===== src/rtl/lms_sample_scheduler.sv =====
// Paces codec sample pairs into the shared LMS adaptive filter: buffers pairs,
// strobes one pair per filter budget, and captures the filter's estimate/error.
module lms_sample_scheduler #(
  parameter int STAGE         = 256,
  parameter int SAMPLE_CYCLES = STAGE + 16,
  parameter int FIFO_DEPTH    = 4
) (
  input  logic               clk,
  input  logic               rst_n,
  input  logic               enable,
  input  logic signed [15:0] ref_in,
  input  logic signed [15:0] mic_in,
  input  logic               in_valid,
  output logic signed [15:0] flt_x,
  output logic signed [15:0] flt_d,
  output logic               flt_en,
  input  logic signed [15:0] flt_y,
  input  logic signed [15:0] flt_e,
  output logic signed [15:0] out_est,
  output logic signed [15:0] out_err,
  output logic               out_valid,
  output logic               busy,
  output logic               ovf,
  input  logic               ovf_clr,
  output logic [7:0]         drop_cnt
);

  // The guard can never be shorter than the filter's pipeline depth.
  localparam int GUARD = (SAMPLE_CYCLES >= STAGE + 12) ? SAMPLE_CYCLES : STAGE + 12;
  localparam int CW    = $clog2(GUARD + 1);
  localparam int AW    = $clog2(FIFO_DEPTH);
  localparam int NW    = AW + 1;

  typedef enum logic [1:0] {IDLE, ISSUE, WAIT, CAPTURE} state_t;

  state_t          state, next_state;
  logic [CW-1:0]   guard_cnt;
  logic            guard_done;
  logic [31:0]     mem [FIFO_DEPTH];
  logic [AW-1:0]   wr_ptr, rd_ptr;
  logic [NW-1:0]   count;
  logic            full, empty, pop, wr_en, drop;

  assign full       = (count == NW'(FIFO_DEPTH));
  assign empty      = (count == '0);
  assign wr_en      = in_valid && (!full || pop);
  assign drop       = in_valid && full && !pop;
  assign guard_done = (guard_cnt == CW'(GUARD - 1));

  assign flt_en     = (state == ISSUE);
  assign out_valid  = (state == CAPTURE);
  assign busy       = (state == ISSUE) || (state == WAIT);

  always_comb begin
    next_state = state;
    pop        = 1'b0;
    case (state)
      IDLE: begin
        if (enable && !empty) begin
          next_state = ISSUE;
          pop        = 1'b1;
        end
      end
      ISSUE:   next_state = WAIT;
      WAIT:    if (guard_done) next_state = CAPTURE;
      CAPTURE: next_state = IDLE;
      default: next_state = IDLE;
    endcase
  end

  // Storage carries no reset; validity is tracked entirely by count.
  always_ff @(posedge clk) begin
    if (wr_en) mem[wr_ptr] <= {ref_in, mic_in};
  end

  always_ff @(posedge clk or negedge rst_n) begin
    if (!rst_n) begin
      state     <= IDLE;
      wr_ptr    <= '0;
      rd_ptr    <= '0;
      count     <= '0;
      guard_cnt <= '0;
      flt_x     <= '0;
      flt_d     <= '0;
      out_est   <= '0;
      out_err   <= '0;
    end else begin
      state <= next_state;
      if (wr_en) wr_ptr <= wr_ptr + AW'(1);
      if (pop) begin
        rd_ptr <= rd_ptr + AW'(1);
        flt_x  <= mem[rd_ptr][31:16];
        flt_d  <= mem[rd_ptr][15:0];
      end
      case ({wr_en, pop})
        2'b10:   count <= count + NW'(1);
        2'b01:   count <= count - NW'(1);
        default: count <= count;
      endcase
      if (state == ISSUE)
        guard_cnt <= '0;
      else if (state == WAIT && !guard_done)
        guard_cnt <= guard_cnt + CW'(1);
      // Sample on the last WAIT edge so the result is stable alongside out_valid.
      if (state == WAIT && guard_done) begin
        out_est <= flt_y;
        out_err <= flt_e;
      end
    end
  end

  always_ff @(posedge clk or negedge rst_n) begin
    if (!rst_n) begin
      ovf      <= 1'b0;
      drop_cnt <= '0;
    end else if (ovf_clr) begin
      ovf      <= 1'b0;
      drop_cnt <= '0;
    end else if (drop) begin
      ovf <= 1'b1;
      if (drop_cnt != 8'hFF) drop_cnt <= drop_cnt + 8'd1;
    end
  end

endmodule


===== config.mk =====
export PLATFORM = asap7
export DESIGN_NAME = lms_sample_scheduler
export DESIGN_NICKNAME = d
export VERILOG_FILES = /design/src/rtl/lms_sample_scheduler.sv
export SDC_FILE = /design/constraint.sdc
export NUM_CORES = 1
export LEC_CHECK = 0
export BUFFER_PORTS_ARGS = -buffer_cell BUFx2_ASAP7_75t_R
export CORE_MARGIN = 1.2
export CORE_UTILIZATION = 55
export CORNER = TC
export CTS_BUF_LIST = BUFx16f_ASAP7_75t_R
export DETAILED_ROUTE_END_ITERATION = 12
export GPL_ROUTABILITY_DRIVEN = 0
export GPL_TIMING_DRIVEN = 0
export HOLD_SLACK_MARGIN = 5.0
export PLACE_DENSITY = 0.85
export RECOVER_POWER = 50
export SLEW_MARGIN = 20
export SYNTH_ARGS = -nofsm -noshare
export SYNTH_HDL_FRONTEND = slang
export SYNTH_SLANG_ARGS = --single-unit

===== constraint.sdc =====
# times in ps, capacitances in fF
create_clock -name clk -period 620 [get_ports clk]
set_input_delay 31 -clock clk [delete_from_list [all_inputs] [get_ports clk]]
set_output_delay 31 -clock clk [all_outputs]
set_load 0.5 [all_outputs]

# Yosys cells after proc, flatten, opt, wreduce, memory -nomap -nowiden
# Memory sizes are Yosys's and may differ from the RTL's. A register that Yosys moved wholly into a read port is not among the register bits.
# Cells that the tools add are included.
# op_classes
eq_ne,10
mux,15
addsub,6
reduce_logical,21
# op_table
operator,count
$mux 8,3
$mux 9,2
$add 9x1->9 const B,1
$eq 9x9->1 const B,1
$add 8x1->8 const B,1
$ne 8x8->1 const B,1
$pmux 2 s4,1
$reduce_bool 2->1,4
$eq 2x2->1 const B,3
$logic_and 1x1->1,6
$mux 1,6
$pmux 3 s2,1
$logic_not 1->1,5
$add 2x1->2 const B,2
$eq 2x1->1 const B,2
$mux 2,2
$ne 2x2->1 const B,2
$reduce_and 2->1,2
$add 3x1->3 const B,1
$eq 3x3->1 const B,1
$logic_not 3->1,1
$sub 3x1->3 const B,1
$logic_not 2->1,1
$logic_or 1x1->1,2
# word_totals
register_bits,59
mem_bits_rw,128
memories,1
output_inout_bits,76
inputBits,69
# memory_table
memory,words,width,rd,rd_clocked_by_memory_dff,wr,line_no,source
mem,4,32,1,1,1,39,logic [31:0] mem [FIFO_DEPTH];

# Longest topological paths before layout
# Gate-level depths: netlist of the first run.
# depth
depth_word,9
mapped_depth,7

# Least setup slack after synthesis of the first run
# No wires, ideal clock.
# synth_timing
kind,register -> register
start,register guard_cnt[0]
end,register state[0]
required_ps,596.4
path_stages_with_launch,6
arrival_time_ps,273.2
synth_period_minus_slack_ps,296.9
n_path_buf,1
setup_time_ps,23.6
slack_ps,323.1
path_cell_list,DFFASRHQNx1 > OR4x1 > OR3x2 > OR5x2 > BUFx6f > NAND2x1
# synth_between
elab_chain_cells,3
# synth_rtl
element,line_no,source
start: declaration,37,logic [CW-1:0] guard_cnt;
start signal: assignment,103,guard_cnt <= guard_cnt + CW'(1);
$eq 9x9->1,48,assign guard_done = (guard_cnt == CW'(GUARD - 1));
$ne 2x2->1 (no line),--,
$reduce_and 2->1 (no line),--,
end signal: assignment,88,state <= next_state;
end: declaration,36,"state_t state, next_state;"
# Every way passes these cells.
# A chain may end at the register's enable or synchronous reset.

# Final worst setup path of the first run
# layout_timing
start,register state[1]
end,memory mem[1][10]
# layout_between
elab_chain_cells,6
# layout_rtl
element,line_no,source
$logic_not 2->1,57,case (state)
$mux 1,57,
$logic_or 1x1->1,46,assign wr_en = in_valid && (!full || pop);
$logic_and 1x1->1,46,
$mux 1,73,"if (wr_en) mem[wr_ptr] <= {ref_in, mic_in};"
$mux 1 (implied by the code),73,
end: declaration,39,
# Every way passes these cells.

==> key figures, run 1 <==
GRT
  • Total gr overflow: 0
  • Global-route wire length before repair: 5598 um
  • Total GRT Usage: 11.88%
  • Vias in the first global route: 10.49k
  • Largest net degree at the start of global routing: 29

Power
  • Sequential share of power: 46.8%
  • PwrDens: 7806 nW/um^2
  • Leak pwr: 152.5 nW
  • Combinational share of power: 32.2%
  • Net Switching: 0.4498 mW
  • Internal power: 0.9466 mW
  • Switching Share: 32.21%
  • Clock Power Share: 21.0%
  • Worst vdd rail ir drop: 4.258 mV

Floorplanning
  • Vert. Die Dim: 18.87 um
  • Initial Util: 56.07%
  • Core area: 265.9 sq um
  • I/O Pins: 145
  • Die area: 355.9 sq um
  • Die W: 18.87 um
  • Row cnt: 60

Yosys
  • Syn_area_per_cell: 0.1309 sq um
  • Netlist cell types: 32
  • Synth top area cells: DFFHQNx1 25%, DFFASRHQNx1 23%, AO21x1 8.0%, AND3x1 7.3%, INVx1 6.4%
  • Syn Inst Count: 1139
  • YS warnings: 1
  • Synth top area share: 25.03%
  • Post-synth top area cell: DFFHQNx1
  • Post-synthesis sequential area ratio: 48.17%
  • Seq cells post-synth: 219
  • Mapped Area: 149.1 sq um
  • Predominant post-synthesis flop cell: DFFHQNx1
  • Async S/R FF share, synth: 41.55%

Critical path
  • Levels on crit path: 7
  • Worst EP arrival: 389 ps
  • CP Max Fanout: 10
  • Crit path max-delay cell type: DFFASRHQNx1
  • Top delay family on crit path: buffers and inverters
  • CP startpoint kind: register
  • Crit path kind: reg -> reg
  • WP data required: 673 ps
  • Crit path cell chain: BUFx2 -> AND3x1 -> OA31x2 -> BUFx2 -> BUFx2 -> AND3x1 -> AO21x1
  • Reg-to-Reg Start: state[1]$_DFFE_PN0P_
  • R2R depth: 7
  • CP Capture Type: register
  • Flop2flop setup slack: 283 ps
  • R2R Path End: mem[1][10]$_DFFE_PP_
  • CP Buf/Inv Count: 3
  • Slowest Stage Delay on Critical Path: 54 ps
  • Most frequent CP cell: BUFx2

Clock tree
  • Post-CTS Setup Repair Bufs: 0
  • Num CTS Buffers: 13
  • Worst-Skew Late Latency: 67 ps
  • Clk buf depth: 3
  • H-tree depth: 1
  • Sink Count: 219
  • Clock Tree Root: BUFx16f
  • Worst-path clk slew: 18 ps
  • CTS tree: built
  • CTS hold repair buffers: 96
  • CTS resizes: 0

Worst hold path
  • Cell depth of the worst hold path: 3
  • Hold Path Class: in -> reg
  • Hold endpoint: mem[3][3]$_DFFE_PP_
  • Min-delay src: mic_in[3]

Cells and area
  • Share of cells above drive strength 1: 32.17%
  • Design Area, Final: 178.9 sq um
  • NumNets Final: 1558
  • Area Overhead vs Synth: 19.99%
  • Antenna diode count: 0
  • Post-layout util: 67.28%

Timing
  • Final period util: 54.32%
  • Fin. max-slew vios: 0
  • Final Skew: 5.316 ps
  • Final setup vio count: 0
  • Tmin final: 336.8 ps
  • Slew headroom: 56.85%
  • Final hold vios: 0
  • RSZ-0062 raised after global routing: false
  • Max Fclk: 2969 MHz
  • Slew @ Worst Pin: 138.1 ps
  • Setup TNS: 0 ps

Place
  • Hpwl dp: 2434 um
  • DP Area: 168.0 sq um
  • Port Buffers: 144

Drt
  • Vias: 11.64k
  • Via density: 7.207
  • Mean routed wirelength per cell: 2.233 um
  • Detail Route Antenna Nets: 0
  • DRT Pass-1 Iters: 4
  • DR iter-0 viols: 312
  • Drt total wl: 3606 um
  • DRC errors left: 0

Flow run
  • Max-Cap Viols: 0

Outcome
  • Status: completed
==> layout by cell type, fill, tap and decap left out, types with 3 or more instances in the layout <==
master / Yosys / final
OR3x1: 20 / 21
AOI21x1: 33 / 33
TIEHIx1: 1 / 91
AO221x1: 19 / 19
BUFx3: 9 / 8
NOR2x1: 10 / 10
DFFHQNx1: 128 / 128
OR5x1: 5 / 5
NAND2x1: 76 / 76
OR4x1: 8 / 8
OA21x2: 87 / 87
AND2x2: 9 / 9
OAI21x1: 37 / 37
BUFx2: 65 / 312
AND5x1: 3 / 3
BUFx16f: 0 / 13
XNOR2x2: 5 / 5
DFFASRHQNx1: 91 / 91
BUFx6f: 4 / 3
OA211x2: 32 / 32
AOI211x1: 3 / 3
INVx1: 219 / 223
AO21x1: 137 / 137
AND3x1: 125 / 125
==> power groups by stage <==
| stage | combinational (mW) | clock [mW] | sequential [mW] |
|---|---|---|---|
| after floorplan | 0.373 | 0 | 0.658 |
| after global placement | 0.426 | 0 | 0.664 |
| after detailed placement | 0.434 | 0 | 0.666 |
| after CTS | 0.447 | 0.292 | 0.654 |
| after global routing | 0.470 | 0.304 | 0.660 |
| final | 0.450 | 0.293 | 0.654 |
==> sequential cells by signal (all words and copies together), names as in the netlist, 2 cells and up <==
signal and count:
count 3, out_est 16, mem 128, drop_cnt 8, flt_x 16, guard_cnt 9, state 2, flt_d 16
wr_ptr 2, rd_ptr 2, out_err 16
==> stage by stage <==
stage / total power, mW / cells / hold WS [ps] / setup WS (ps)
floorplan: 1.030 / 1229 / 9.837 / 323.1
global placement: 1.089 / 1493 / 58.26 / 307.0
detailed placement: 1.100 / 1496 / 38.31 / 304.7
CTS: 1.394 / 1613 / 5.093 / 290.3
global route: 1.435 / 1615 / 4.988 / 267.3
finish: 1.397 / 1615 / 5.758 / 283.2
==> synthesized netlist by cell type (2+ instances only) <==
| cell type | count |
|---|---|
| AO21x1 | 137 |
| AOI21x1 | 33 |
| INVx1 | 219 |
| BUFx2 | 65 |
| DFFHQNx1 | 128 |
| OA31x2 | 2 |
| BUFx6f | 4 |
| AND4x1 | 2 |
| AND3x1 | 125 |
| AO221x1 | 19 |
| NOR2x1 | 10 |
| NAND2x1 | 76 |
| OR2x2 | 2 |
| XNOR2x2 | 5 |
| AND5x1 | 3 |
| BUFx3 | 9 |
| OR4x1 | 8 |
| AND2x2 | 9 |
| AO31x2 | 2 |
| OA21x2 | 87 |
| AOI211x1 | 3 |
| OA211x2 | 32 |
| OR5x1 | 5 |
| OAI21x1 | 37 |
| OR3x1 | 20 |
| DFFASRHQNx1 | 91 |
==> worst max-delay path by stage <==
| stage | start | endpoint |
|---|---|---|
| 2_1_floorplan | guard_cnt[0]$_DFFE_PN0P_ | state[0]$_DFFE_PN0P_ |
| 3_3_place_gp | guard_cnt[0]$_DFFE_PN0P_ | state[0]$_DFFE_PN0P_ |
| 3_5_place_dp | guard_cnt[0]$_DFFE_PN0P_ | state[0]$_DFFE_PN0P_ |
| 4_1_cts | state[1]$_DFFE_PN0P_ | busy |
| 5_1_grt | state[1]$_DFFE_PN0P_ | busy |
| 6_report | state[1]$_DFFE_PN0P_ | mem[1][10]$_DFFE_PP_ |
==> logic make-up after synthesis <==
family	after synthesis	share of synthesized area, %
AOI/OAI and AO/OA	353	24.87
other	1	0.02933
buffers and inverters	297	10.52
DFF	219	48.17
and+or+nand+nor	263	15.77
xor gates and xnor gates	6	0.6454
==> final cells by class <==
cell class | instances | area [sq um]
plain buffers | 78 | 6.022
clock buffers | 13 | 4.170
clock inverters | 8 | 0.4374
fillers | 1252 | 87.03
inverters | 219 | 9.579
multi-input cells | 622 | 61.54
flip-flops and latches | 219 | 71.82
well taps | 120 | 3.499
tie cells | 91 | 3.980
repair buffers | 245 | 17.86
==> tightest hold or removal path: stages <==
cell    delay, ps
BUFx2          15
BUFx2          20
AO21x1         22
==> routing by layer <==
| metal | share of wire, % | routed length, um | GRT usage [%] | vias to the layer above |
|---|---|---|---|---|
| M3 | 49 | 1773 | 24.56 | 963 |
| M7 | 0 | 0 | 0 | - |
| M6 | 0 | 0 | 0 | 0 |
| M2 | 35 | 1245 | 29.14 | 6247 |
| M1 | - | - | - | 4358 |
| M4 | 14 | 510 | 2.416 | 71 |
| M5 | 2.1 | 77 | 1.605 | 0 |
Power figures use the tool's default switching activity.
==> run 2, diff against run 1 <==
--- a/config.mk
+++ b/config.mk
@@ -7,7 +7,7 @@
 export LEC_CHECK = 0
 export BUFFER_PORTS_ARGS = -buffer_cell BUFx2_ASAP7_75t_R
 export CORE_MARGIN = 1.2
-export CORE_UTILIZATION = 55
+export CORE_UTILIZATION = 53
 export CORNER = TC
 export CTS_BUF_LIST = BUFx16f_ASAP7_75t_R
 export DETAILED_ROUTE_END_ITERATION = 12
==> constraint.sdc (replaced) <==
# times in ps, capacitances in fF
create_clock -name clk -period 274 [get_ports clk]
set_input_delay 13.7 -clock clk [delete_from_list [all_inputs] [get_ports clk]]
set_output_delay 13.7 -clock clk [all_outputs]
set_load 0.5 [all_outputs]
==> run 2 against run 1 <==
Compared with the run above: the run now ends with setup timing unresolved; clock skew grew 1.7 ps; critical path depth fell by 2; combinational power up 150%; via count rose by 6.7%; worst setup slack worse by 300 ps; register-to-register slack got worse by 300 ps; clock power grew to 2.6 times the previous value.
==> key figures, run 2 (synthesis results as in run 1) <==
Cells and area
  • # fillers: 1182
  • Max FFs per register: 128
  • Post-Layout Cell Count: 1737
  • Area Overhead vs Synth: 28.74%
  • Most frequent cells in the layout: 378 x BUFx2, 216 x INVx1, 136 x AO21x1
  • Antenna diode count: 0
  • NumNets Final: 1676
  • Post-layout util: 69.85%
  • Design Area, Final: 192.0 sq um
  • Register bank with the most flops: mem
  • Share of cells above drive strength 1: 38.27%
  • Most common cell after layout, fill and taps aside: BUFx2

Place
  • Port Buffers: 144
  • Hpwl dp: 2396 um
  • Placed cell count: 1498
  • DP Area: 168.2 sq um

Clock tree
  • CTS tree: built
  • Worst-path clk slew: 17 ps
  • Clock Tree Root: BUFx16f
  • Sink Count: 219
  • Clk buf depth: 3
  • Num CTS Buffers: 14
  • H-tree depth: 1
  • Worst-Skew Late Latency: 68 ps

GRT
  • Total gr overflow: 0
  • M2 Track Usage GR: 29.59%
  • GRT Max-Usage Layer: M2
  • Global-route wire length before repair: 5988 um
  • Largest net degree at the start of global routing: 34
  • GR Util M3: 26.71%
  • Total GRT Usage: 12.56%
  • GR Util M4: 2.819%
  • Vias in the first global route: 11.22k

Critical path
  • Crit path kind: reg -> reg
  • CP Buf/Inv Count: 1
  • Worst EP arrival: 352 ps
  • WP data required: 333 ps
  • Top delay family on crit path: simple AND/OR/NAND/NOR gates
  • Levels on crit path: 5
  • CP startpoint kind: register
  • Crit path cell chain: OR4x1 -> OR3x2 -> OR5x2 -> BUFx6f -> OA21x2
  • Crit path max-delay cell type: OR5x2
  • CP Capture Type: register
  • R2R depth: 5
  • CP Max Fanout: 10
  • Slowest Stage Delay on Critical Path: 67 ps

Drt
  • DRC errors left: 0
  • Detail Route Antenna Nets: 0
  • DR iter-0 viols: 323
  • DRT Pass-1 Iters: 4
  • Routed wl M3: 2009 um
  • Via density: 7.150
  • Mean routed wirelength per cell: 2.288 um
  • Wl on M2: 1297 um
  • DR WL M4: 572 um
  • Vias: 12.42k
  • Drt total wl: 3974 um

Timing
  • Fin. max-slew vios: 0
  • Final period util: 106.7%
  • Slew headroom: 68.04%
  • Slew @ Worst Pin: 102.3 ps
  • Final worst setup slack: -18.46 ps
  • Max Fclk: 3419 MHz
  • Setup TNS: -555.7 ps
  • Final setup vio count: 71
  • Final hold vios: 0
  • Final Skew: 7.018 ps
  • Tmin final: 292.5 ps
  • RSZ-0062 raised after global routing: true

Power
  • Leak pwr: 171.9 nW
  • Pwr Total: 3.333 mW
  • Worst vdd rail ir drop: 9.173 mV
  • PwrDens: 17370 nW/um^2

Floorplanning
  • Die W: 19.17 um
  • Vert. Die Dim: 19.17 um
  • Row cnt: 61
  • Core area: 274.8 sq um
  • I/O Pins: 145
  • Initial Util: 54.26%
  • Die area: 367.6 sq um

Worst hold path
  • Cell depth of the worst hold path: 5
  • Hold Path Class: in -> reg

Outcome
  • Status: complete, but fails checks
  • Failing checks: setup timing

Flow run
  • Max-Cap Viols: 0
-- run 2: cell count changes in the layout (fill, tap and decap cells not counted), moves of 7 or more --
cell    previous run  this run
BUFx2            312       378
BUFx6f             3        27
INVx1            223       216
BUFx3              8        28
-- run 2: repair_timing --
| action | CTS | global route |
|---|---|---|
| gates cloned | 3 | 3 |
| gates resized for setup | 42 | 35 |
| setup endpoints to repair | 185 | 174 |
| hold buffers | 186 | 1 |
| setup buffers | 11 | 11 |
| endpoints found under the hold margin | 208 | 1 |
| pin swaps | 6 | 38 |
-- run 2: report_power, final --
part | internal (mW) | total (mW) | switching (mW)
registers | 1.30 | 1.48 | 0.177
logic | 0.560 | 1.11 | 0.547
clock network | 0.393 | 0.748 | 0.355
total | 2.25 | 3.33 | 1.08
-- run 2: final cells by class --
cell class	instances	area, sq um	share of cell area [%]
buffer	78	7.859	4.094
timing repair buffer	361	27.06	14.10
tap	122	3.558	1.853
tie	91	3.980	2.074
sequential	219	71.82	37.41
inverter	219	9.637	5.021
clock inverter	9	0.8894	0.4633
multi-input combinational	623	62.34	32.48
clock buffer	15	4.811	2.506
-- run 2: final timing paths --
path / start / to / slack [ps]
max in group asynchronous: rst_n / flt_d[9]$_DFFE_PN0P_ / 7
hold reg to reg: mem[2][15]$_DFFE_PP_ / mem[2][15]$_DFFE_PP_ / 64
min in group asynchronous: rst_n / flt_x[10]$_DFFE_PN0P_ / 18
hold / removal: ovf_clr / drop_cnt[2]$_DFFE_PN0P_ / 7
setup reg to reg: guard_cnt[2]$_DFFE_PN0P_ / out_err[2]$_DFFE_PN0P_ / -18
setup / recovery: guard_cnt[2]$_DFFE_PN0P_ / out_err[2]$_DFFE_PN0P_ / -18
-- run 2: worst min-delay path, delay by kind of cell --
kind | cells | cell delay [ps]
buffers and inverters | 3 | 47
AO/OA/AOI/OAI | 1 | 19
AND/OR/NAND/NOR | 1 | 8
-- run 2: through the flow --
stage | setup slack [ps] | hold slack, ps
2_1_floorplan | -14.13 | -7.463
5_1_grt | -21.50 | 6.020
3_5_place_dp | -33.20 | 21.54
4_1_cts | -10.26 | 5.117
6_report | -18.46 | 6.666
3_3_place_gp | -31.12 | 40.55
-- run 2: per-layer routing --
layer  part of all wire, %  up-vias
M1                       -     4598
M2                      33     6587
M3                      51     1145
M4                      14       86
M5                     2.3        3
M6                   0.075        0
M7                       0        -
==> run 3, diff against run 2 <==
--- a/config.mk
+++ b/config.mk
@@ -16,6 +16,7 @@
 export HOLD_SLACK_MARGIN = 5.0
 export PLACE_DENSITY = 0.85
 export RECOVER_POWER = 50
+export SKIP_LAST_GASP = 1
 export SLEW_MARGIN = 20
 export SYNTH_ARGS = -nofsm -noshare
 export SYNTH_HDL_FRONTEND = slang
==> run 3 against run 2 <==
Compared with the run above: the run still ends with setup timing unresolved; critical path depth unchanged; worst setup slack better by 1.2 ps; via count is 0.97% higher; total power decreased by 0.36%; hold slack got worse by 0.14 ps; sequential power barely moved; maximum frequency is 0.40% higher; sequential share of layout area about the same; register-to-register slack barely moved; combinational power barely moved; largest cell class unchanged.
==> key figures, run 3 (synthesis results as in run 1) <==
Outcome
  • Status: complete, but fails checks
  • Failing checks: setup timing

Cells and area
  • Antenna diode count: 0
  • Register bank with the most flops: mem
  • Most frequent cells in the layout: 374 x BUFx2, 217 x INVx1, 136 x AO21x1
  • NumNets Final: 1676
  • Share of cells above drive strength 1: 38.20%
  • Max FFs per register: 128
  • Most common cell after layout, fill and taps aside: BUFx2
  • Area Overhead vs Synth: 28.61%
  • # fillers: 1180

Power
  • Clock Power Share: 22.5%
  • PwrDens: 17320 nW/um^2
  • Combinational share of power: 33.0%
  • Sequential share of power: 44.5%
  • Pwr Total: 3.321 mW
  • Switching Share: 32.29%
  • Leak pwr: 171.7 nW
  • Worst vdd rail ir drop: 10.12 mV
  • Net Switching: 1.072 mW
  • Internal power: 2.249 mW

Timing
  • Final setup vio count: 35
  • Setup TNS: -378.9 ps
  • Final period util: 106.3%
  • RSZ-0062 raised after global routing: true
  • Final hold vios: 0
  • Slew @ Worst Pin: 107.2 ps
  • Max Fclk: 3433 MHz
  • Tmin final: 291.3 ps
  • Final Skew: 6.553 ps
  • Fin. max-slew vios: 0
  • Slew headroom: 66.50%
  • Final worst setup slack: -17.30 ps

GRT
  • Largest net degree at the start of global routing: 34
  • Vias in the first global route: 11.29k
  • Total GRT Usage: 12.54%
  • Global-route wire length before repair: 5989 um
  • Total gr overflow: 0

Floorplanning
  • Die W: 19.17 um
  • Initial Util: 54.26%
  • Die area: 367.6 sq um
  • I/O Pins: 145
  • Vert. Die Dim: 19.17 um
  • Core area: 274.8 sq um
  • Row cnt: 61

Clock tree
  • Worst-Skew Late Latency: 69 ps
  • Clock Tree Root: BUFx16f
  • CTS tree: built
  • Num CTS Buffers: 14
  • Worst-path clk slew: 18 ps
  • H-tree depth: 1
  • Clk buf depth: 3
  • Sink Count: 219

Drt
  • Vias: 12.54k
  • Drt total wl: 3979 um
  • DR iter-0 viols: 268
  • DRT Pass-1 Iters: 4
  • Via density: 7.219
  • Detail Route Antenna Nets: 0
  • DRC errors left: 0
  • Mean routed wirelength per cell: 2.291 um

Flow run
  • Max-Cap Viols: 0

Place
  • Hpwl dp: 2396 um
  • Port Buffers: 144

Critical path
  • CP Capture Type: register
  • Slowest Stage Delay on Critical Path: 67 ps
  • Flop2flop setup slack: -17 ps
  • Worst EP arrival: 351 ps
  • Top delay family on crit path: simple AND/OR/NAND/NOR gates
  • CP Buf/Inv Count: 1
  • WP data required: 334 ps
  • Crit path max-delay cell type: DFFASRHQNx1
  • Reg-to-Reg Start: guard_cnt[2]$_DFFE_PN0P_
  • Crit path cell chain: OR4x1 -> OR3x2 -> OR5x2 -> BUFx6f -> OA21x2
  • Crit path kind: reg -> reg
  • CP startpoint kind: register
  • CP Max Fanout: 10
  • R2R Path End: out_err[3]$_DFFE_PN0P_
  • R2R depth: 5

Worst hold path
  • Hold endpoint: mem[3][0]$_DFFE_PP_
  • Cell depth of the worst hold path: 4
  • Min-delay src: mic_in[0]
  • Hold Path Class: in -> reg
run 3: cell count changes in the layout (fill, tap and decap cells not counted):
cell / delta
INVx3: -1
BUFx6f: +1
BUFx4f: +1
BUFx3: +4
BUFx12f: -2
BUFx2: -4
INVx1: +1
OR4x2: -1
OR4x1: +1
NAND2x1: -1
NAND2x2: +1
run 3: layer usage:
metal	vias to the layer above	wire [um]	track usage, %
M7	-	0	0
M6	0	0	0
M5	0	92	2.015
M4	85	590	2.639
M3	1125	1995	26.40
M2	6732	1302	29.94
M1	4598	-	-
run 3: worst register-to-register path: stages, from the launching register on:
cell and delay [ps]:
DFFASRHQNx1 67, OR4x1 52, OR3x2 40, OR5x2 66, BUFx6f 32, OA21x2 28
run 3: cell type report:
| cell class | count | area (sq um) | share of cell area, % |
|---|---|---|---|
| Clock inverter | 9 | 0.8894 | 0.4638 |
| Clock buffer | 15 | 4.811 | 2.509 |
| Inverter | 219 | 9.608 | 5.010 |
| Tap cell | 122 | 3.558 | 1.855 |
| Sequential cell | 219 | 71.82 | 37.45 |
| Timing Repair Buffer | 361 | 27.03 | 14.10 |
| Buffer | 78 | 7.684 | 4.007 |
| Multi-Input combinational cell | 623 | 62.39 | 32.53 |
| Tie cell | 91 | 3.980 | 2.076 |
run 3: worst max path at each step:
stage | from | to | slack [ps] | cells after the start
finish | guard_cnt[2]$_DFFE_PN0P_ | out_err[3]$_DFFE_PN0P_ | -17 | 5
global route | guard_cnt[2]$_DFFE_PN0P_ | out_err[3]$_DFFE_PN0P_ | -19 | 5
CTS | guard_cnt[2]$_DFFE_PN0P_ | out_err[2]$_DFFE_PN0P_ | -10 | 5
detailed placement | guard_cnt[0]$_DFFE_PN0P_ | state[0]$_DFFE_PN0P_ | -33 | 5
global placement | guard_cnt[0]$_DFFE_PN0P_ | state[0]$_DFFE_PN0P_ | -31 | 5
floorplan | guard_cnt[0]$_DFFE_PN0P_ | state[0]$_DFFE_PN0P_ | -14 | 5
run 3: timing repair:
item | 4_1_cts | 5_1_grt
setup endpoints to repair | 185 | 176
setup buffers | 11 | 13
pin swaps | 5 | 5
resized for setup | 39 | 31
gates cloned | 3 | 1
hold endpoints to repair | 208 | 1
hold buffers | 186 | 1
run 3: stage by stage:
stage | setup slack [ps] | hold WS [ps] | utilization [%] | cells | instance area [sq um]
3_5_place_dp | -33.20 | 21.54 | 61.20 | 1498 | 168.2
3_3_place_gp | -31.12 | 40.55 | 60.88 | 1495 | 167.3
4_1_cts | -10.26 | 5.117 | 69.15 | 1722 | 190.1
5_1_grt | -18.95 | 5.384 | 69.78 | 1737 | 191.8
2_1_floorplan | -14.13 | -7.463 | - | 1229 | 153.3
6_report | -17.30 | 6.522 | 69.78 | 1737 | 191.8
run 3: power by group through the flow:
stage / registers [mW] / clock network, mW / logic, mW
after CTS: 1.48 / 0.744 / 1.06
after floorplan: 1.49 / 0 / 0.843
after global routing: 1.49 / 0.771 / 1.14
after detailed placement: 1.51 / 0 / 0.979
after global placement: 1.50 / 0 / 0.963
final: 1.48 / 0.746 / 1.10
